--- config.mk ---
export PLATFORM = ihp-sg13g2
export DESIGN_NAME = game_state_mux
export DESIGN_NICKNAME = d
export VERILOG_FILES = /design/src/rtl/game_state_mux.sv
export SDC_FILE = /design/constraint.sdc
export NUM_CORES = 1
export LEC_CHECK = 0
export ABC_CLOCK_PERIOD_IN_PS = 1250
export BUFFER_PORTS_ARGS = -buffer_cell sg13g2_buf_2
export CORE_ASPECT_RATIO = 1.2
export CORE_MARGIN = 20
export CORE_UTILIZATION = 50
export DETAILED_ROUTE_END_ITERATION = 16
export PLACE_DENSITY_LB_ADDON = 0.15
export SLEW_MARGIN = 15
export SYNTH_ARGS = -nofsm -noshare
export SYNTH_HDL_FRONTEND = slang
export SYNTH_SLANG_ARGS = --single-unit
--- constraint.sdc ---
create_clock -name clk -period 1.25 [get_ports clk]
set_input_delay 0.125 -clock clk [delete_from_list [all_inputs] [get_ports clk]]
set_output_delay 0.125 -clock clk [all_outputs]
set_load 0.02 [all_outputs]
--- src/rtl/game_state_mux.sv ---
// Game sequencer (IDLE/PLAY/WIN/LOSE) and final registered pixel selector for the
// racing display; state is mirrored to the display path only on frame boundaries.
module game_state_mux #(
  parameter int HOLD_FRAMES = 180,
  parameter int VIDEO_DLY   = 2
) (
  input  logic        clk,
  input  logic        reset,
  input  logic        video_on,
  input  logic        frame_tick,
  input  logic        btn_start,
  input  logic        win_flag,
  input  logic        crash_flag,
  input  logic [11:0] track_pix,
  input  logic [11:0] title_pix,
  input  logic [11:0] you_win_pix,
  input  logic [11:0] game_over_pix,
  output logic        game_run,
  output logic        game_reset,
  output logic [1:0]  state,
  output logic [11:0] vga_pix
);

  localparam int HW = $clog2(HOLD_FRAMES + 1);
  localparam int VD = (VIDEO_DLY > 0) ? VIDEO_DLY : 1;
  localparam logic [HW-1:0] HOLD_MAX = HW'(HOLD_FRAMES);

  typedef enum logic [1:0] {
    S_IDLE = 2'd0,
    S_PLAY = 2'd1,
    S_WIN  = 2'd2,
    S_LOSE = 2'd3
  } state_t;

  state_t          st;
  state_t          st_next;
  state_t          disp_st;
  logic            btn_q;
  logic            guard;
  logic            start_edge;
  logic            restart;
  logic            hold_done;
  logic [HW-1:0]   hold_cnt;
  logic [VD-1:0]   vid_sr;
  logic            vid_d;
  logic [11:0]     pix_sel;

  assign start_edge = btn_start & ~btn_q;
  assign hold_done  = (hold_cnt == HOLD_MAX);
  assign state      = st;

  always_comb begin
    st_next = st;
    restart = 1'b0;
    unique case (st)
      S_IDLE: begin
        if (start_edge) begin
          st_next = S_PLAY;
          restart = 1'b1;
        end
      end
      S_PLAY: begin
        // guard masks flags left over from the previous game until a frame has passed
        if (!guard) begin
          if (win_flag)        st_next = S_WIN;
          else if (crash_flag) st_next = S_LOSE;
        end
      end
      default: begin
        if (hold_done && start_edge) begin
          st_next = S_PLAY;
          restart = 1'b1;
        end
      end
    endcase
  end

  always_comb begin
    pix_sel = track_pix;
    unique case (disp_st)
      S_IDLE:  pix_sel = title_pix;
      S_PLAY:  pix_sel = track_pix;
      S_WIN:   pix_sel = (you_win_pix != 12'h000) ? you_win_pix : track_pix;
      default: pix_sel = (game_over_pix != 12'h000) ? game_over_pix : track_pix;
    endcase
  end

  assign vid_d = (VIDEO_DLY == 0) ? video_on : vid_sr[VD-1];

  always_ff @(posedge clk) begin
    if (reset) begin
      st         <= S_IDLE;
      disp_st    <= S_IDLE;
      game_run   <= 1'b0;
      game_reset <= 1'b0;
      vga_pix    <= 12'h000;
      hold_cnt   <= '0;
      btn_q      <= 1'b0;
      guard      <= 1'b0;
      vid_sr     <= '0;
    end else begin
      st         <= st_next;
      btn_q      <= btn_start;
      game_reset <= restart;
      game_run   <= (st_next == S_PLAY);

      if (restart)
        guard <= 1'b1;
      else if (st == S_PLAY && frame_tick)
        guard <= 1'b0;

      // Held at zero during PLAY so it is already cleared on entry to WIN/LOSE
      if (st == S_PLAY)
        hold_cnt <= '0;
      else if ((st == S_WIN || st == S_LOSE) && frame_tick && !hold_done)
        hold_cnt <= hold_cnt + 1'b1;

      if (frame_tick)
        disp_st <= st;

      vid_sr[0] <= video_on;
      for (int i = 1; i < VD; i++)
        vid_sr[i] <= vid_sr[i-1];

      vga_pix <= vid_d ? pix_sel : 12'h000;
    end
  end

endmodule

==> results of run 1 <==
==> registers in the layout (all words and copies together), names as in the netlist <==
name        count
btn_q           1
disp_st         2
game_reset      1
game_run        1
guard           1
hold_cnt        8
state           2
vga_pix        12
vid_sr          2
==> cell type report <==
cell class | count | area share [%]
Inverter | 2 | 0.270
Timing Repair Buffer | 83 | 18.2
Clock inverter | 2 | 0.270
Tie cell | 30 | 5.41
Clock buffer | 9 | 3.24
Sequential cell | 30 | 36.5
Multi-Input combinational cell | 116 | 36.1
==> cell usage after synthesis <==
library cell	count	share of area [%]
a21oi_1	4	1.2
tiehi	1	0.24
buf_2	5	1.5
nor3_1	3	0.89
nor2_1	9	2.1
nor4_1	3	1.1
nor2b_2	1	0.41
nor2b_1	6	1.8
and3_1	3	1.2
nand2b_1	7	2.1
and4_1	1	0.47
and2_1	1	0.30
nand3_1	16	4.7
nand2_1	17	4.0
or3_1	1	0.41
xor2_1	6	2.8
nand4_1	4	1.4
xnor2_1	1	0.47
buf_1	3	0.71
nor4_2	2	1.4
dfrbpq_1	30	48
o21ai_1	18	5.3
mux4_1	12	15
and2_2	1	0.35
inv_1	2	0.35
buf_4	1	0.47
buf_8	2	1.5
==> power breakdown <==
part	internal [mW]	total [mW]	switching (mW)
clock	0.267	0.491	0.224
combinational	0.124	0.229	0.105
sequential	1.34	1.35	0.0136
==> how the worst max path moves through the flow <==
stage                                to  slack, ns  cells after the start
5_1_grt           vga_pix[9]$_SDFF_PP0_       0.12                      5
6_report          vga_pix[4]$_SDFF_PP0_       0.21                      4
2_1_floorplan  hold_cnt[7]$_SDFFE_PP0P_       0.28                      5
3_5_place_dp      vga_pix[9]$_SDFF_PP0_       0.18                      6
3_3_place_gp      vga_pix[8]$_SDFF_PP0_       0.21                      6
4_1_cts           vga_pix[9]$_SDFF_PP0_       0.21                      5
==> per-layer routing <==
metal / routed length, um / share of wire, %
Metal2: 3690 / 56
Metal3: 2670 / 41
Metal4: 211 / 3.2
Metal5: 9 / 0.14
==> cells by family after synthesis <==
logic type                count (synthesis)  share of synthesized area, %
muxes                                    12                          14.9
other                                     1                         0.236
buffers and inverters                    13                          4.55
DFF                                      30                          47.8
and+or+nand+nor                          75                          22.7
xor gates and xnor gates                  7                          3.31
AOI/OAI and AO/OA                        22                          6.50
==> per-stage QoR <==
step | instances | utilization, %
5_1_grt | 272 | 68.2
6_report | 272 | 68.2
3_5_place_dp | 261 | 65.8
4_1_cts | 272 | 68.2
3_3_place_gp | 261 | 65.8
2_1_floorplan | 189 | -
==> results.py, run 1 <==
metrics = {
    "status": {
        "status": "finished clean",
    },
    "grt": {
        "antenna_found_initial": 0,
        "grt_pass1_vias": 1531,
        "overflow": 0,
        "grt_use_metal4_pct": 0,
        "grt_pass1_wl_um": 10000,
        "grt_max_degree": 9,
        "busiest_layer": "Metal2",
        "use_metal2_pct": 18.5,
        "grt_use_total_pct": 6.76,
        "metal3_usage_pct": 9.67,
    },
    "min_path": {
        "hp-class": "in2reg",
        "hp-start": "video_on",
        "whs_endpoint": "vid_sr[0]$_SDFF_PP0_",
        "hold_depth": 2,
    },
    "timing": {
        "fin_setup_tns_ns": 0,
        "drv_slew": 0,
        "finalHoldViolCount": 0,
        "drv_fanout": 0,
        "tightest_slew_ns": 0.297,
        "fin_worst_skew_ns": 0.00589,
        "fin_ws_ns": 0.211,
        "min_period_ns": 1.04,
        "setup_violations": 0,
        "max_freq_ghz": 0.962,
        "fin_crit_sh_pct": 83.2,
        "slew_headroom_pct": 88.1,
        "rsz0062_at_grt": "false",
        "worst_hold_slack_ns": 0.0639,
    },
    "clock_tree": {
        "clock_path_buffers": 2,
        "clock_latency_ns": 0.22,
        "postCtsSetupBuffers": 0,
        "h-tree-depth": 3,
        "cts_buffers": 9,
        "cts_hold_buf": 0,
        "clk_pin_slew_worst_paths_ns": 0.04,
        "cts_resized": 0,
        "root_buffer": "buf_4",
        "cts_sinks": 30,
        "cts_tree": "done",
    },
    "critical_path": {
        "arrival_ns": 1.13,
        "end_kind": "register",
        "setup.worst_path.start": "disp_st[0]$_SDFFE_PP0P_",
        "cp_slowest_stage_delay_ns": 0.31,
        "crit_buf_inv": 1,
        "crit_family": "multiplexers",
        "critPathKind": "reg2reg",
        "rr_endpoint": "vga_pix[4]$_SDFF_PP0_",
        "path_cells": "buf_1, mux4_1, nand2_1, o21ai_1",
        "startpoint_type": "register",
        "r2r_start": "disp_st[0]$_SDFFE_PP0P_",
        "reg2regPathDepth": 4,
        "ff2ff_setup_slack_ns": 0.21,
        "path_max_fanout": 7,
        "cp.required_ns": 1.34,
        "cp_slowest_cell": "mux4_1",
    },
    "die": {
        "die_w_um": 112,
        "core_area_sq_um": 5910,
        "initial_utilization_pct": 52.0,
        "fp-row-count": 22,
        "io_pins": 71,
        "die_y_um": 126,
        "tap_cells": 0,
        "die_area_sq_um": 14000,
    },
    "placed_design": {
        "placement.cell_area_sq_um": 3880,
        "gp_congestion": 0.572,
        "dp_slack_ns": 0.179,
        "post-dp-hpwl_um": 5560,
        "port_buffers": 70,
    },
    "finish": {
        "layout_common_cells": "buf_2, dfrbpq_1, tiehi",
        "seq_area_sq_um": 1470,
        "areaGrowthSynthToFinish_pct": 31.1,
        "nFillCells": 301,
        "multiInputGateArea_sq_um": 1460,
        "diodes": 0,
        "finalNetCount": 327,
        "design_area_sq_um": 4030,
        "final_common_cell": "buf_2",
        "drive_above_1_share_pct": 30.9,
    },
    "synth": {
        "synth_area_sq_um": 3070,
        "synth-seq-cells": 30,
        "yosys_warnings": 1,
        "yosysUniqueCellTypes": 27,
        "yosysSeqAreaShare_pct": 47.8,
        "syn_area_per_cell_sq_um": 19.2,
        "syn_inst": 160,
    },
    "routing": {
        "drc": 0,
        "viasPerCell": 5.54,
        "final_antenna_net_count": 0,
        "dr_total_vias": 1506,
        "routed_wl_um": 6580,
        "dr.pass1.iters": 4,
        "drt_iter0_drc": 65,
        "wl_per_cell_um": 24.2,
    },
    "power_and_ir_drop": {
        "vdd_ir_drop_max_v": 0.00871,
        "fin_total_pwr_mw": 2.07,
        "p_per_area_nw_per_um2": 515,
        "p_leak_nw": 137,
    },
    "flow_run": {
        "maxCapViolCount": 0,
    },
}
(Power assumes the default switching activity.)
==> run 2: changes to the inputs <==
- ABC_CLOCK_PERIOD_IN_PS: 1250 -> 1000
- clock period: 1.25 -> 1 ns (I/O delays scaled with it)
==> run 2 against run 1 <==
Compared with the run above: maximum frequency grew 11%; sequential power up 25%; die area unchanged; power is 25% higher; worst hold slack worse by 0.035 ns; routed wire length increased by 0.40%; critical path type unchanged; largest cell class unchanged; largest power group unchanged.
==> results.py, run 2 (synthesis gave the netlist of run 1 again) <==
metrics = {
    "clock_tree": {
        "clock_latency_ns": 0.22,
        "h-tree-depth": 3,
        "clock_path_buffers": 2,
        "clk_pin_slew_worst_paths_ns": 0.04,
        "cts_tree": "done",
        "cts_hold_buf": 0,
        "cts_buffers": 9,
        "cts_resized": 0,
        "cts_sinks": 30,
        "postCtsSetupBuffers": 0,
        "root_buffer": "buf_4",
    },
    "timing": {
        "setup_violations": 0,
        "drv_fanout": 0,
        "min_period_ns": 0.933,
        "rsz0062_at_grt": "false",
        "fin_worst_skew_ns": 0.00408,
        "drv_slew": 0,
        "tightest_slew_ns": 0.178,
        "fin_crit_sh_pct": 93.3,
        "finalHoldViolCount": 0,
        "fin_setup_tns_ns": 0,
        "slew_headroom_pct": 92.9,
        "max_freq_ghz": 1.07,
    },
    "finish": {
        "top_regs": "vga_pix x12, hold_cnt x8",
        "drive_above_1_share_pct": 31.3,
        "nFillCells": 304,
        "layout_common_cells": "buf_2, dfrbpq_1, tiehi",
        "areaGrowthSynthToFinish_pct": 32.7,
        "largest-register": "vga_pix",
        "diodes": 0,
        "largest_reg_flops": 12,
        "final_common_cell": "buf_2",
        "finalNetCount": 333,
    },
    "die": {
        "initial_utilization_pct": 52.0,
        "die_area_sq_um": 14000,
        "tap_cells": 0,
        "die_w_um": 112,
        "die_y_um": 126,
        "fp-row-count": 22,
        "core_area_sq_um": 5910,
        "io_pins": 71,
    },
    "critical_path": {
        "end_kind": "register",
        "crit_buf_inv": 0,
        "arrival_ns": 1.03,
        "crit_family": "simple AND/OR/NAND/NOR gates",
        "cp.required_ns": 1.10,
        "cp_slowest_cell": "and4_1",
        "startpoint_type": "register",
        "critPathKind": "reg2reg",
        "cp_slowest_stage_delay_ns": 0.25,
        "path_max_fanout": 6,
        "path_cells": "and4_1, nand4_1, xor2_1, nor2_1",
    },
    "grt": {
        "grt_use_total_pct": 6.59,
        "antenna_found_initial": 0,
        "grt_pass1_wl_um": 9670,
        "grt_max_degree": 9,
        "grt_pass1_vias": 1475,
        "overflow": 0,
    },
    "placed_design": {
        "gp_congestion": 0.571,
        "port_buffers": 70,
        "post-dp-hpwl_um": 5640,
    },
    "routing": {
        "dr.pass1.iters": 5,
        "viasPerCell": 5.20,
        "final_antenna_net_count": 0,
        "drt_iter0_drc": 78,
        "wl_metal2_um": 4010,
        "drc": 0,
        "topRoutingLayerUsed": "Metal4",
        "routed_wl_um": 6610,
        "dr_total_vias": 1446,
        "wl_metal4_um": 18,
        "wl_metal3_um": 2580,
        "wl_per_cell_um": 23.8,
    },
    "min_path": {
        "hp-class": "in2reg",
    },
    "power_and_ir_drop": {
        "p_per_area_nw_per_um2": 637,
        "vdd_ir_drop_max_v": 0.0140,
        "p_leak_nw": 134,
        "fin_total_pwr_mw": 2.59,
    },
    "status": {
        "status": "finished clean",
    },
    "flow_run": {
        "maxCapViolCount": 0,
    },
}
## run 2: cell count changes in the layout (fill, tap and decap cells not counted)
cell,change
buf_1,+3
buf_2,+3
## run 2: layer usage
| layer | vias to the layer above | GRT usage, % |
|---|---|---|
| Metal5 | - | 0 |
| Metal4 | 0 | 0 |
| Metal3 | 10 | 8.93 |
| Metal2 | 619 | 18.7 |
| Metal1 | 817 | - |
## run 2: path summary, 6_finish.rpt
path	to	slack (ns)	cells after the start	from
setup / recovery	hold_cnt[5]$_SDFFE_PP0P_	0.07	4	hold_cnt[0]$_SDFFE_PP0P_
hold / removal	vid_sr[0]$_SDFF_PP0_	0.03	2	video_on
setup reg to reg	hold_cnt[5]$_SDFFE_PP0P_	0.07	4	hold_cnt[0]$_SDFFE_PP0P_
hold reg to reg	vid_sr[1]$_SDFF_PP0_	0.27	1	vid_sr[0]$_SDFF_PP0_
## run 2: worst reg2reg max path: stages, from the launching register on
cell,delay [ns]
dfrbpq_1,0.22
and4_1,0.25
nand4_1,0.16
xor2_1,0.13
nor2_1,0.05
## run 2: layout make-up
type                       instances  area [sq um]  area share [%]
inverter                           2          10.9           0.267
multi-input combinational        116          1460            35.7
sequential                        30          1470            36.1
clock inverter                     2          10.9           0.267
tie                               30           218            5.34
clock buffer                       9           131            3.21
timing repair buffer              89           780            19.1
## run 2: per-stage QoR
stage | setup slack [ns] | cell area, sq um | hold WS, ns | util [%] | instances
finish | 0.0669 | 4080 | 0.0292 | 69.0 | 278
global route | 0.00530 | 4080 | 0.0146 | 69.0 | 278
CTS | 0.0489 | 4080 | 0.0232 | 69.0 | 278
detailed placement | 0.0241 | 3930 | 0.258 | 66.6 | 267
global placement | 0.0830 | 3930 | 0.257 | 66.6 | 267
floorplan | 0.0265 | 3280 | 0.190 | - | 189
## run 2: report_power, final
part / internal [mW] / total (mW) / switching [mW]
logic: 0.156 / 0.292 / 0.135
clock network: 0.334 / 0.614 / 0.280
registers: 1.67 / 1.69 / 0.0159
==> run 3: changes to the inputs <==
- ABC_CLOCK_PERIOD_IN_PS: 1000 -> 850
- CORE_UTILIZATION: 50 -> 45
- clock period: 1 -> 0.85 ns (I/O delays scaled with it)
==> run 3 against run 2 <==
Compared with the run above: the flow now finishes with violations (negative setup slack); clock skew decreased by 0.0018 ns; routed wire length increased by 7.1%; via count increased by 8.4%; count of clock-buffer cells in the layout increased by 5; cell area increased by 6.5%; die area increased by 7.3%; global-route usage decreased by 0.16 points; combinational power increased by 29%; critical endpoint is now vga_pix[6]$_SDFF_PP0_.
==> results.py, run 3 (synthesis gave the netlist of run 1 again) <==
metrics = {
    "routing": {
        "wl_metal4_um": 167,
        "wl_metal3_um": 2560,
        "final_antenna_net_count": 0,
        "wl_per_cell_um": 23.2,
        "drc": 0,
        "dr.pass1.iters": 4,
        "drt_iter0_drc": 62,
        "viasPerCell": 5.14,
        "wl_metal2_um": 4340,
        "dr_total_vias": 1568,
        "routed_wl_um": 7070,
    },
    "finish": {
        "finalNetCount": 355,
        "post-route-util_pct": 66.6,
        "fin_cells": 305,
        "layout_common_cells": "buf_2, buf_1, tiehi",
        "areaGrowthSynthToFinish_pct": 41.2,
        "final_common_cell": "buf_2",
        "largest-register": "vga_pix",
        "diodes": 0,
        "largest_reg_flops": 12,
        "nFillCells": 342,
        "top_regs": "vga_pix x12, hold_cnt x8",
        "drive_above_1_share_pct": 33.4,
    },
    "placed_design": {
        "gp_congestion": 0.583,
        "port_buffers": 70,
        "post-dp-hpwl_um": 5990,
        "dp.cells": 287,
    },
    "clock_tree": {
        "clk_pin_slew_worst_paths_ns": 0.04,
        "h-tree-depth": 3,
        "cts_sinks": 30,
        "clock_path_buffers": 2,
        "clock_latency_ns": 0.22,
        "cts_buffers": 9,
        "cts_hold_buf": 0,
        "root_buffer": "buf_4",
        "cts_tree": "done",
    },
    "status": {
        "violations": "negative setup slack",
        "status": "complete, but fails checks",
    },
    "grt": {
        "overflow": 0,
        "busiest_layer": "Metal2",
        "grt_pass1_wl_um": 10400,
        "grt_use_total_pct": 6.43,
        "grt_use_metal4_pct": 0,
        "grt_pass1_vias": 1570,
        "antenna_found_initial": 0,
        "metal3_usage_pct": 8.19,
        "grt_max_degree": 9,
        "use_metal2_pct": 19.0,
    },
    "critical_path": {
        "startpoint_type": "register",
        "critPathKind": "reg2reg",
        "path_max_fanout": 6,
        "cp.required_ns": 0.94,
        "end_kind": "register",
        "arrival_ns": 0.98,
    },
    "timing": {
        "tightest_slew_ns": 0.224,
        "finalHoldViolCount": 0,
        "drv_fanout": 0,
        "fin_ws_ns": -0.0446,
        "fin_crit_sh_pct": 105,
        "max_freq_ghz": 1.12,
        "slew_headroom_pct": 91.1,
        "rsz0062_at_grt": "true",
        "fin_worst_skew_ns": 0.00228,
        "setup_violations": 14,
        "drv_slew": 0,
        "min_period_ns": 0.895,
    },
    "power_and_ir_drop": {
        "seq_power_share_pct": 62.6,
        "clkPwrFrac_pct": 25.6,
        "swShare_pct": 16.9,
        "p_per_area_nw_per_um2": 732,
        "pwr-share-comb_pct": 11.8,
        "p_sw_mw": 0.536,
        "vdd_ir_drop_max_v": 0.00797,
        "p_int_mw": 2.64,
        "p_leak_nw": 159,
    },
    "die": {
        "die_area_sq_um": 15100,
        "core_area_sq_um": 6510,
        "tap_cells": 0,
        "die_y_um": 131,
        "io_pins": 71,
        "initial_utilization_pct": 47.2,
        "die_w_um": 115,
        "fp-row-count": 23,
    },
    "min_path": {
        "hp-class": "in2reg",
    },
    "flow_run": {
        "maxCapViolCount": 0,
    },
}
[run 3: changes by cell type in the layout (fill, tap and decap cells not counted)]
| cell | previous run | this run |
|---|---|---|
| dfrbpq_2 | 0 | 5 |
| dfrbpq_1 | 30 | 25 |
| buf_2 | 74 | 76 |
| and4_1 | 1 | 0 |
| buf_4 | 9 | 14 |
| and3_1 | 3 | 2 |
| and4_2 | 0 | 1 |
| buf_8 | 0 | 1 |
| buf_1 | 15 | 34 |
| and3_2 | 0 | 1 |
[run 3: cell type report]
| class | count | area [sq um] | share of cell area, % |
|---|---|---|---|
| Inverter | 2 | 10.9 | 0.251 |
| Clock inverter | 2 | 10.9 | 0.251 |
| Tie cell | 30 | 218 | 5.02 |
| Multi-Input combinational cell | 116 | 1460 | 33.6 |
| Clock buffer | 14 | 167 | 3.85 |
| Sequential cell | 30 | 1480 | 34.1 |
| Timing Repair Buffer | 111 | 996 | 23.0 |
[run 3: what timing repair did]
item,in CTS,in global routing
gates resized for setup,4,4
pin swaps,4,5
setup endpoints to repair,17,20
setup buffers,0,2
[run 3: per-layer routing]
| metal | part of all wire [%] | vias up |
|---|---|---|
| Metal1 | - | 863 |
| Metal2 | 61 | 673 |
| Metal3 | 36 | 32 |
| Metal4 | 2.4 | 0 |
| Metal5 | 0 | - |
[run 3: power groups by stage]
stage	Sequential, mW	Clock (mW)	Combinational (mW)
6_report	1.99	0.812	0.376
5_1_grt	1.99	0.909	0.404
4_1_cts	1.98	0.839	0.371
3_5_place_dp	2.01	0	0.369
3_3_place_gp	2.01	0	0.364
2_1_floorplan	2.02	0	0.175
[run 3: per-stage QoR]
stage | setup TNS [ns] | hold WS, ns | worst slack [ns] | instance area (sq um) | total power [mW]
final | -0.298 | 0.0209 | -0.0446 | 4340 | 3.17
after global routing | -1.28 | 0.00239 | -0.108 | 4340 | 3.30
after CTS | -0.274 | 0.0135 | -0.0416 | 4310 | 3.19
after detailed placement | -1.27 | 0.249 | -0.116 | 4130 | 2.37
after global placement | -0.904 | 0.249 | -0.0795 | 4130 | 2.37
after floorplan | -0.0545 | 0.175 | -0.0306 | 3280 | 2.20
[run 3: worst max-delay path, stage by stage (launching register included)]
cell and delay, ns:
dfrbpq_2 0.21, nor4_2 0.11, nand4_1 0.12, and2_2 0.13, buf_4 0.09, o21ai_1 0.10
[run 3: worst paths after layout]
path | to | from | depth (start not counted) | slack (ns)
worst max-delay path | vga_pix[6]$_SDFF_PP0_ | disp_st[0]$_SDFFE_PP0P_ | 5 | -0.04
worst min-delay path | vid_sr[0]$_SDFF_PP0_ | video_on | 2 | 0.02
worst max register to register | vga_pix[6]$_SDFF_PP0_ | disp_st[0]$_SDFFE_PP0P_ | 5 | -0.04
worst min register to register | vid_sr[1]$_SDFF_PP0_ | vid_sr[0]$_SDFF_PP0_ | 1 | 0.26
